==> config.mk <==
export PLATFORM = ihp-sg13g2
export DESIGN_NAME = serializer_tx
export DESIGN_NICKNAME = d
export VERILOG_FILES = /design/src/rtl/serial_pkg.sv /design/src/rtl/tx_phase_counter.sv /design/src/rtl/serializer_tx.sv
export SDC_FILE = /design/constraint.sdc
export NUM_CORES = 1
export LEC_CHECK = 0
export BUFFER_PORTS_ARGS = -buffer_cell sg13g2_buf_4
export CORE_MARGIN = 17
export CORE_UTILIZATION = 35
export CTS_CLUSTER_DIAMETER = 50
export DETAILED_ROUTE_END_ITERATION = 10
export GPL_TIMING_DRIVEN = 0
export PLACE_DENSITY = 0.54
export SLEW_MARGIN = 20
export SYNTH_ARGS = -nofsm -noshare
export SYNTH_HDL_FRONTEND = slang
export SYNTH_SLANG_ARGS = --single-unit
==> constraint.sdc <==
create_clock -name clock -period 1.9 [get_ports clock]
set_input_delay 0.285 -clock clock [delete_from_list [all_inputs] [get_ports clock]]
set_output_delay 0.285 -clock clock [all_outputs]
set_load 0.05 [all_outputs]
==> src/rtl/serial_pkg.sv <==
// serial_pkg: shared state encoding and timing defaults for the serial link
package serial_pkg;
  typedef enum logic [2:0] {IDLE, WAIT_RDY, GUARD, BIT_HIGH, BIT_LOW} tx_state_t;
  localparam int DEF_DATA_WIDTH  = 8;
  localparam int DEF_HIGH_CYCLES = 10;
  localparam int DEF_LOW_CYCLES  = 10;
  localparam int DEF_START_DELAY = 10;
  function automatic int cnt_width(input int h, input int l, input int s);
    int m;
    m = (h > l) ? h : l;
    m = (m > s) ? m : s;
    return $clog2(m + 1);
  endfunction
endpackage

==> src/rtl/tx_phase_counter.sv <==
// tx_phase_counter: down-counter timing one protocol phase; tc_o marks its last cycle
module tx_phase_counter #(
  parameter int WIDTH = 4
) (
  input  logic             clock,
  input  logic             reset,
  input  logic             load_i,
  input  logic [WIDTH-1:0] value_i,
  output logic             tc_o
);
  logic [WIDTH-1:0] cnt_q, cnt_d;
  assign cnt_d = load_i ? value_i : ((cnt_q == '0) ? cnt_q : cnt_q - 1'b1);
  assign tc_o  = (cnt_q == '0);
  // loading N-1 on phase entry keeps the phase active for exactly N cycles
  always_ff @(posedge clock) begin
    if (!reset) cnt_q <= '0;
    else        cnt_q <= cnt_d;
  end
endmodule

==> src/rtl/serializer_tx.sv <==
// serializer_tx: holds one parallel word and shifts it out LSB first with timed write strobes
module serializer_tx
  import serial_pkg::*;
#(
  parameter int DATA_WIDTH  = DEF_DATA_WIDTH,
  parameter int HIGH_CYCLES = DEF_HIGH_CYCLES,
  parameter int LOW_CYCLES  = DEF_LOW_CYCLES,
  parameter int START_DELAY = DEF_START_DELAY
) (
  input  logic                  clock,
  input  logic                  reset,
  input  logic [DATA_WIDTH-1:0] in_data,
  input  logic                  in_valid,
  output logic                  in_ready,
  input  logic                  status_in,
  output logic                  data_out,
  output logic                  write_out,
  output logic                  busy_out,
  output logic                  done_out
);
  localparam int CW = cnt_width(HIGH_CYCLES, LOW_CYCLES, START_DELAY);
  localparam int IW = (DATA_WIDTH > 1) ? $clog2(DATA_WIDTH) : 1;
  localparam logic [CW-1:0] HI_LD = CW'(HIGH_CYCLES - 1);
  localparam logic [CW-1:0] LO_LD = CW'(LOW_CYCLES - 1);
  localparam logic [CW-1:0] SD_LD = CW'((START_DELAY > 0) ? START_DELAY - 1 : 0);
  localparam logic [IW-1:0] LAST  = IW'(DATA_WIDTH - 1);

  tx_state_t             state_q, state_d;
  logic [DATA_WIDTH-1:0] hold_q, hold_d, shift_q, shift_d;
  logic [IW-1:0]         idx_q, idx_d;
  logic [CW-1:0]         cnt_val;
  logic                  hold_valid_q, hold_valid_d, data_q, data_d, write_q, done_q, done_d;
  logic                  hold_load, cnt_load, cnt_tc, accept;

  tx_phase_counter #(.WIDTH(CW)) u_cnt (
    .clock   (clock),
    .reset   (reset),
    .load_i  (cnt_load),
    .value_i (cnt_val),
    .tc_o    (cnt_tc)
  );

  // the engine draining the holding register frees it in the same cycle
  assign in_ready     = !hold_valid_q || hold_load;
  assign accept       = in_valid && in_ready;
  assign hold_valid_d = accept || (hold_valid_q && !hold_load);
  assign hold_d       = accept ? in_data : hold_q;
  assign data_d       = (state_d == BIT_HIGH && state_q != BIT_HIGH) ? shift_d[0] : data_q;
  assign data_out     = data_q;
  assign write_out    = write_q;
  assign done_out     = done_q;
  assign busy_out     = (state_q != IDLE);

  // next-state, shift/index update and phase counter reloads
  always_comb begin
    state_d   = state_q;
    shift_d   = shift_q;
    idx_d     = idx_q;
    hold_load = 1'b0;
    cnt_load  = 1'b0;
    cnt_val   = '0;
    done_d    = 1'b0;
    case (state_q)
      IDLE: if (hold_valid_q) begin
        hold_load = 1'b1;
        shift_d   = hold_q;
        idx_d     = '0;
        state_d   = WAIT_RDY;
      end
      WAIT_RDY: if (status_in) begin
        cnt_load = 1'b1;
        cnt_val  = (START_DELAY == 0) ? HI_LD : SD_LD;
        state_d  = (START_DELAY == 0) ? BIT_HIGH : GUARD;
      end
      GUARD: if (cnt_tc) begin
        cnt_load = 1'b1;
        cnt_val  = HI_LD;
        state_d  = BIT_HIGH;
      end
      BIT_HIGH: if (cnt_tc) begin
        cnt_load = 1'b1;
        cnt_val  = LO_LD;
        state_d  = BIT_LOW;
      end
      BIT_LOW: if (cnt_tc) begin
        if (idx_q != LAST) begin
          shift_d  = shift_q >> 1;
          idx_d    = idx_q + 1'b1;
          cnt_load = 1'b1;
          cnt_val  = HI_LD;
          state_d  = BIT_HIGH;
        end else begin
          done_d = 1'b1;
          if (hold_valid_q) begin
            hold_load = 1'b1;
            shift_d   = hold_q;
            idx_d     = '0;
            state_d   = WAIT_RDY;
          end else begin
            state_d = IDLE;
          end
        end
      end
      default: state_d = IDLE;
    endcase
  end

  // registered state and outputs so write_out/data_out never glitch
  always_ff @(posedge clock) begin
    if (!reset) begin
      state_q      <= IDLE;
      hold_q       <= '0;
      hold_valid_q <= 1'b0;
      shift_q      <= '0;
      idx_q        <= '0;
      data_q       <= 1'b0;
      write_q      <= 1'b0;
      done_q       <= 1'b0;
    end else begin
      state_q      <= state_d;
      hold_q       <= hold_d;
      hold_valid_q <= hold_valid_d;
      shift_q      <= shift_d;
      idx_q        <= idx_d;
      data_q       <= data_d;
      write_q      <= (state_d == BIT_HIGH);
      done_q       <= done_d;
    end
  end
endmodule

Word-level counts from Yosys, hierarchy flattened. Cells that the tools add are included.

Word-level logic and storage cells: 68. Flip-flop bits (word level): 30. Output and inout bits: 5. Input port bits: 12.

Reductions and logical operators: 14. Add/subtract/negate cells: 2. Eq/ne operators: 9. Muxes and demuxes: 33.

Operators with widths (count): two-way mux 3 bit (8); two-way mux 4 bit (6); two-way mux 8 bit (3); case mux 8 bit (2 select lines) (1); case mux 3 bit (5 select lines) (1); case mux 4 bit (3 select lines) (1); equality test 3 x 2 -> 1 bit (second input constant) (3); two-way mux 1 bit (9); case mux 3 bit (2 select lines) (1); logical NOT 4 bit (1); subtractor 4 x 1 -> 4 bit (second input constant) (1); adder 3 x 1 -> 3 bit (second input constant) (1); equality test 3 x 1 -> 1 bit (second input constant) (1); equality test 3 bit (second input constant) (1); logical AND 1 bit (3); logical NOT 3 bit (1); != test 3 x 2 -> 1 bit (second input constant) (1); != test 3 bit (second input constant) (1); case mux 1 bit (3 select lines) (1); AND reduction 3 bit (1); nonzero test 3 bit (1); logical NOT 1 bit (2); logical OR 1 bit (2); two-way mux 2 bit (1); other kinds (6) (6).

Logic depth before layout (Yosys ltp). Gate-level depths: netlist of run 1.

Depth in word-level cells: 7. Depth in mapped cells: 7. Gate-level depth less buffers: 5.

Cells and area by module. From an unflattened synthesis of run 1, not the netlist that was laid out.

Cell total of the unflattened synthesis: 203. Area, all modules: 3153.4 µm².

Modules (own cells, without submodules): serializer_tx (times used 1, cells each 178, area an instance 2761.5 µm², seq. area each 1273.7 µm²); tx_phase_counter (times used 1, cells each 25, area an instance 391.9 µm², seq. area each 196.0 µm²).

Worst setup path after synthesis of run 1. Ideal clock, no wire load.

Path kind: register to register. From: reg u_cnt.cnt_q[1]. To: reg hold_q[0]. Stages on the path, launching flop included: 7. Slack: 0.697 ns. Arrival: 1.081 ns. Path buffers: 1. Setup time: 0.122 ns. Period minus slack after synthesis: 1.203 ns. Required time: 1.778 ns. Cells stage by stage: dfrbpq_1 > or4_1 > buf_4 > o21ai_1 > nand2_2 > a21oi_2 > mux2_1.

Cells in the longest elaborated chain, start to end: 5.

Ends and longest elaborated chain: start: declaration (RTL line tx_phase_counter.sv:11) `logic [WIDTH-1:0] cnt_q, cnt_d;`; start signal: assignment (RTL line tx_phase_counter.sv:17) `else cnt_q <= cnt_d;`; logical NOT 4 bit (RTL line tx_phase_counter.sv:13) `assign tc_o = (cnt_q == '0);`; two-way mux 1 bit (RTL line serializer_tx.sv:85) `BIT_LOW: if (cnt_tc) begin`; case mux 1 bit (2 select lines) (RTL line serializer_tx.sv:63) `case (state_q)`; logical OR 1 bit (RTL line serializer_tx.sv:44) `assign in_ready = !hold_valid_q || hold_load;`; logical AND 1 bit (RTL line serializer_tx.sv:45) `assign accept = in_valid && in_ready;`; end signal: assignment (RTL line serializer_tx.sv:121) `hold_q <= hold_d;`; end: declaration (RTL line serializer_tx.sv:29) `logic [DATA_WIDTH-1:0] hold_q, hold_d, shift_q, shift_d;`.

Every way passes these cells. A chain may end at the register's enable or synchronous reset.

Final worst setup path of run 1.
From: reg u_cnt.cnt_q[1]. To: out in_ready.

Cells in the longest elaborated chain, start to end: 4.

Ends and longest elaborated chain: logical NOT 4 bit (RTL line tx_phase_counter.sv:13); two-way mux 1 bit (RTL line serializer_tx.sv:85); case mux 1 bit (2 select lines) (RTL line serializer_tx.sv:63); logical OR 1 bit (RTL line serializer_tx.sv:44); end: declaration (RTL line serializer_tx.sv:14) `output logic in_ready,`.

Every way passes these cells.

==> impl_metrics.ini, run 1 <==
[outcome]
outcome = completed

[timing]
final_max_slew_viol_count = 0
slew_headroom_pct = 83.9
worst_pin_slew_ns = 0.405
whs_ns = 0.258
rsz0062_at_grt = false
finalHoldViolations = 0
drv_fanout = 0
timing.final.crit_share_pct = 80.1
fmax_mhz = 657
fin_tns_setup_ns = 0
setup_violations = 0
skew_ns = 0.00231
min_period_ns = 1.52

[critical_path]
r2r-end = data_out$_SDFFE_PN0P_
critPathKind = reg -> out
r2r-start = u_cnt.cnt_q[1]$_SDFFE_PN0P_
critPathMaxFanout = 7
r2r_setup_slack_ns = 0.42
cp.arrival_ns = 1.24
critPathLaunchType = register
endpoint_kind = primary output
rr_worst_depth = 8
crit_required_ns = 1.62

[clocking]
cts_tree = built
post_cts_resize_count = 0
cts_sinks = 30
path_clk_slew_ns = 0.04
clk_latency_ns = 0.23
clockBufferDepth = 2
root_buffer = buf_4
postCtsSetupRepairBufs = 0
postCtsHoldBufs = 0
cts_buffers = 9
ctsHtreeMaxLevel = 3

[logic_synthesis]
syn_area_um2 = 3010
synth_top_area_share_pct = 48.9
yosysWarnings = 1
yosysUniqueCellTypes = 31
synthSimpleGateAreaFrac_pct = 22.8
synth_compound_area_share_pct = 13.6
synth_comb_area_leader = simple AND/OR/NAND/NOR gates
synth.most_common_cell = dfrbpq_1
synthTopCellsByCount = dfrbpq_1 (30), and2_1 (22), a21oi_1 (20)
netlist_instances = 179
avgSynthCellArea_um2 = 16.8
synth.largest_area_cell = dfrbpq_1
synthMuxAreaShare_pct = 10.9
ys_ff_latch = 30
synthTopCellsByArea = dfrbpq_1 (49%), mux2_1 (10%), and2_1 (6.6%)
yosys.area_share.xor_xnor_pct = 0
synth_ff_type = dfrbpq_1
yosysSeqAreaShare_pct = 48.9

[place]
hpwlAfterDp_mm = 3.84
io_buffers = 16
gp_congestion = 0.469

[route]
wl_metal3_mm = 2.53
vias_per_cell = 5.75
postRouteAntennaNets = 0
wire_per_inst_um = 21.8
firstDrtPassIters = 4
vias = 1385
wl_mm = 5.25
wl_metal4_um = 70
first_iter_violations = 62
drt-metal2-wl_mm = 2.65
drc_errors = 0

[global_routing]
grt_max_degree = 9
grt_pass1_wl_mm = 8.52
grt_util_all_layers_pct = 5.06
grt_overflow = 0
antenna_found_initial = 0
grt_pass1_vias = 1399

[floorplan]
rows = 24
core_area_um2 = 8360
die_w_um = 127
nWellTaps = 0
die_y_um = 127
start_util_pct = 36.0
io_pins = 17
die-area_um2 = 16000

[power]
report.power.total_mw = 1.74
p_per_area_nw_per_um2 = 480
ir_drop_uv = 3380
p_leak_nw = 311

[run]
cap_violations = 0

[hold_path]
worstHoldPathType = in -> reg
hold_start = in_valid
hold_end = hold_valid_q$_SDFF_PN0_
hold_depth = 3

[finish]
syn2layout_area_growth_pct = 20.9
nets = 253
drive_gt1_share_pct = 13.7
diodes = 0
num-fill-cells = 522
flip-flops by register name (all words and copies together) (netlist names):
signal        count
hold_q            8
shift_q           8
done_out          1
data_out          1
idx_q             3
state_q           3
write_out         1
hold_valid_q      1
u_cnt.cnt_q       4
kinds of logic (layout without fill, tap and decap cells):
| group | count (synthesis) | count (layout) |
|---|---|---|
| multiplexers | 18 | 18 |
| flip-flops | 30 | 30 |
| buffers and inverters | 15 | 48 |
| AND/OR/NAND/NOR | 74 | 74 |
| other | 1 | 30 |
| AO/OA/AOI/OAI | 41 | 41 |
worst max path at each step:
| stage | slack (ns) | depth (start not counted) | from | end |
|---|---|---|---|---|
| finish | 0.38 | 6 | u_cnt.cnt_q[1]$_SDFFE_PN0P_ | in_ready |
| global route | 0.27 | 6 | u_cnt.cnt_q[2]$_SDFFE_PN0P_ | in_ready |
| CTS | 0.37 | 6 | u_cnt.cnt_q[1]$_SDFFE_PN0P_ | in_ready |
| detailed placement | 0.42 | 8 | u_cnt.cnt_q[1]$_SDFFE_PN0P_ | data_out$_SDFFE_PN0P_ |
| global placement | 0.53 | 6 | u_cnt.cnt_q[1]$_SDFFE_PN0P_ | hold_q[6]$_SDFFE_PN0P_ |
| floorplan | 0.70 | 6 | u_cnt.cnt_q[1]$_SDFFE_PN0P_ | hold_q[0]$_SDFFE_PN0P_ |
final cells by class:
class / count / area (um2) / area share, %
tie cells: 30 / 218 / 5.99
multi-input cells: 133 / 1420 / 39.2
repair buffers: 22 / 276 / 7.59
clock inverters: 2 / 10.9 / 0.300
flip-flops and latches: 30 / 1470 / 40.4
clock buffers: 9 / 131 / 3.59
inverters: 7 / 38.1 / 1.05
plain buffers: 8 / 67.1 / 1.85
worst max-delay path, stage by stage (launching register included):
cell      delay [ns]
dfrbpq_1        0.22
or4_1           0.22
buf_4           0.10
o21ai_1         0.14
nand2_2         0.11
nand2_1         0.08
buf_4           0.14
power by group:
group          internal (mW)  switching (mW)
Clock                  0.176           0.155
Combinational          0.175           0.250
Sequential             0.944          0.0453
Total                   1.29           0.450
metrics by stage:
step,util (%),instance area [um2],instances,setup slack [ns]
final,43.5,3630,241,0.377
after global routing,43.5,3630,241,0.274
after CTS,43.5,3630,241,0.370
after detailed placement,41.8,3490,230,0.417
after global placement,41.3,3450,224,0.532
after floorplan,-,3220,208,0.697
per-layer routing:
| metal | vias up | global-route usage (%) | part of all wire, % |
|---|---|---|---|
| Metal1 | 745 | - | - |
| Metal2 | 623 | 12.3 | 50 |
| Metal3 | 17 | 8.38 | 48 |
| Metal4 | 0 | 0 | 1.3 |
| Metal5 | - | 0 | 0 |
cells in the final DEF, fill, tap and decap left out, types with 2 or more instances in the layout:
| cell type | instances |
|---|---|
| a221oi_1 | 2 |
| buf_1 | 12 |
| buf_4 | 26 |
| nor4_2 | 2 |
| a22oi_1 | 8 |
| nand4_1 | 3 |
| nor3_1 | 5 |
| mux2_1 | 17 |
| a21oi_1 | 20 |
| a21o_1 | 2 |
| dfrbpq_1 | 30 |
| o21ai_1 | 8 |
| nand2_1 | 13 |
| nand3_1 | 5 |
| tiehi | 30 |
| nor2_1 | 10 |
| and2_1 | 22 |
| nand2b_1 | 5 |
| inv_1 | 9 |
Power figures use the tool's default switching activity.
==> run 2: changes to the inputs <==
==> constraint.sdc (replaced) <==
create_clock -name clock -period 1.6 [get_ports clock]
set_input_delay 0.24 -clock clock [delete_from_list [all_inputs] [get_ports clock]]
set_output_delay 0.24 -clock clock [all_outputs]
set_load 0.05 [all_outputs]
==> impl_metrics.ini, run 2 (synthesis gave the netlist of run 1 again) <==
[critical_path]
cpMaxStageDelayCell = dfrbpq_1
critPathLaunchType = register
worstPathCellList = or4_1, buf_4, o21ai_1, nand2_2, nand2_1, buf_4
critPathKind = reg -> out
crit_required_ns = 1.36
crit_top_cell = buf_4
cp.arrival_ns = 1.23
critPathMaxFanout = 7
endpoint_kind = primary output
crit_path_max_incr_delay_ns = 0.22

[timing]
slew_headroom_pct = 84.2
fmax_mhz = 679
min_period_ns = 1.47
final_max_slew_viol_count = 0
rsz0062_at_grt = false
fin_tns_setup_ns = 0
worst_pin_slew_ns = 0.396
finalHoldViolations = 0
timing.final.crit_share_pct = 92.1
whs_ns = 0.214
setup_violations = 0
drv_fanout = 0
skew_ns = 0.00262

[global_routing]
antenna_found_initial = 0
grt_overflow = 0
grt-busiest-layer = Metal2
grt_pass1_wl_mm = 8.52
use_metal2_pct = 12.3
grt_util_metal4_pct = 0
grt_max_degree = 9
grt_util_all_layers_pct = 5.06
grt_pass1_vias = 1399
metal3_usage_pct = 8.38

[run]
cap_violations = 0

[power]
p_per_area_nw_per_um2 = 570
p_leak_nw = 311
ir_drop_uv = 4020
report.power.total_mw = 2.07

[clocking]
cts_sinks = 30
cts_buffers = 9
clockBufferDepth = 2
path_clk_slew_ns = 0.04
cts_tree = built
postCtsHoldBufs = 0
clk_latency_ns = 0.23
ctsHtreeMaxLevel = 3
root_buffer = buf_4

[outcome]
outcome = completed

[route]
wl_mm = 5.23
vias_per_cell = 5.73
drc_errors = 0
firstDrtPassIters = 4
drt-metal2-wl_mm = 2.69
wire_per_inst_um = 21.7
wl_metal3_mm = 2.50
vias = 1380
wl_metal4_um = 33
postRouteAntennaNets = 0
first_iter_violations = 63

[floorplan]
nWellTaps = 0
rows = 24
io_pins = 17
die_y_um = 127
core_area_um2 = 8360
die-area_um2 = 16000
die_w_um = 127
start_util_pct = 36.0

[finish]
drive_gt1_share_pct = 14.1
num-fill-cells = 521
reg_top3 = hold_q x8, shift_q x8, u_cnt.cnt_q x4
nets = 253
syn2layout_area_growth_pct = 20.9
final_cell_mix = dfrbpq_1 (30), tiehi (30), buf_4 (26), and2_1 (22), a21oi_1 (20)
final_util_pct = 43.5
diodes = 0
instances_no_fill = 241

[place]
dp_cells = 230
gp_congestion = 0.469
io_buffers = 16
hpwlAfterDp_mm = 3.84

[hold_path]
worstHoldPathType = in -> reg
-- run 2: cell types whose count changed in the layout (fill, tap and decap cells not counted) --
cell,previous run,this run
buf_1,12,11
buf_2,1,2
-- run 2: area by class of cell --
class / count / area (um2) / area share (%)
Sequential cell: 30 / 1470 / 40.4
Multi-Input combinational cell: 133 / 1420 / 39.2
Timing Repair Buffer: 22 / 278 / 7.63
Tie cell: 30 / 218 / 5.99
Clock buffer: 9 / 131 / 3.59
Buffer: 8 / 67.1 / 1.85
Inverter: 7 / 38.1 / 1.05
Clock inverter: 2 / 10.9 / 0.299
-- run 2: metal layers --
layer	vias up	part of all wire, %
Metal5	-	0
Metal4	0	0.63
Metal3	16	48
Metal2	620	52
Metal1	744	-
-- run 2: critical path, delay by kind of cell (launching register included) --
family | cells | cell delay, ns
AND/OR/NAND/NOR | 3 | 0.41
flip-flops | 1 | 0.22
buffers and inverters | 2 | 0.24
AO/OA/AOI/OAI | 1 | 0.14
-- run 2: worst paths after layout --
path / start / endpoint / slack (ns) / depth (start not counted)
worst min register to register: hold_q[7]$_SDFFE_PN0P_ / shift_q[7]$_SDFFE_PN0P_ / 0.30 / 2
worst max register to register: u_cnt.cnt_q[1]$_SDFFE_PN0P_ / data_out$_SDFFE_PN0P_ / 0.18 / 8
worst min-delay path: in_valid / hold_valid_q$_SDFF_PN0_ / 0.21 / 3
worst max-delay path: u_cnt.cnt_q[1]$_SDFFE_PN0P_ / in_ready / 0.13 / 6
-- run 2: timing repair --
action                                 CTS  global route
setup buffers                            0             0
gates resized for setup                  0             1
setup endpoints to repair                0             1
endpoints found under the hold margin    0             0
-- run 2: power by group --
part,switching [mW],internal [mW]
clock,0.183,0.209
combinational,0.297,0.208
sequential,0.0531,1.12
-- run 2: metrics by stage --
| stage | setup WS [ns] | instance area [um2] |
|---|---|---|
| final | 0.127 | 3640 |
| after global routing | 0.0194 | 3640 |
| after CTS | 0.0977 | 3630 |
| after detailed placement | 0.117 | 3490 |
| after global placement | 0.232 | 3450 |
| after floorplan | 0.397 | 3220 |
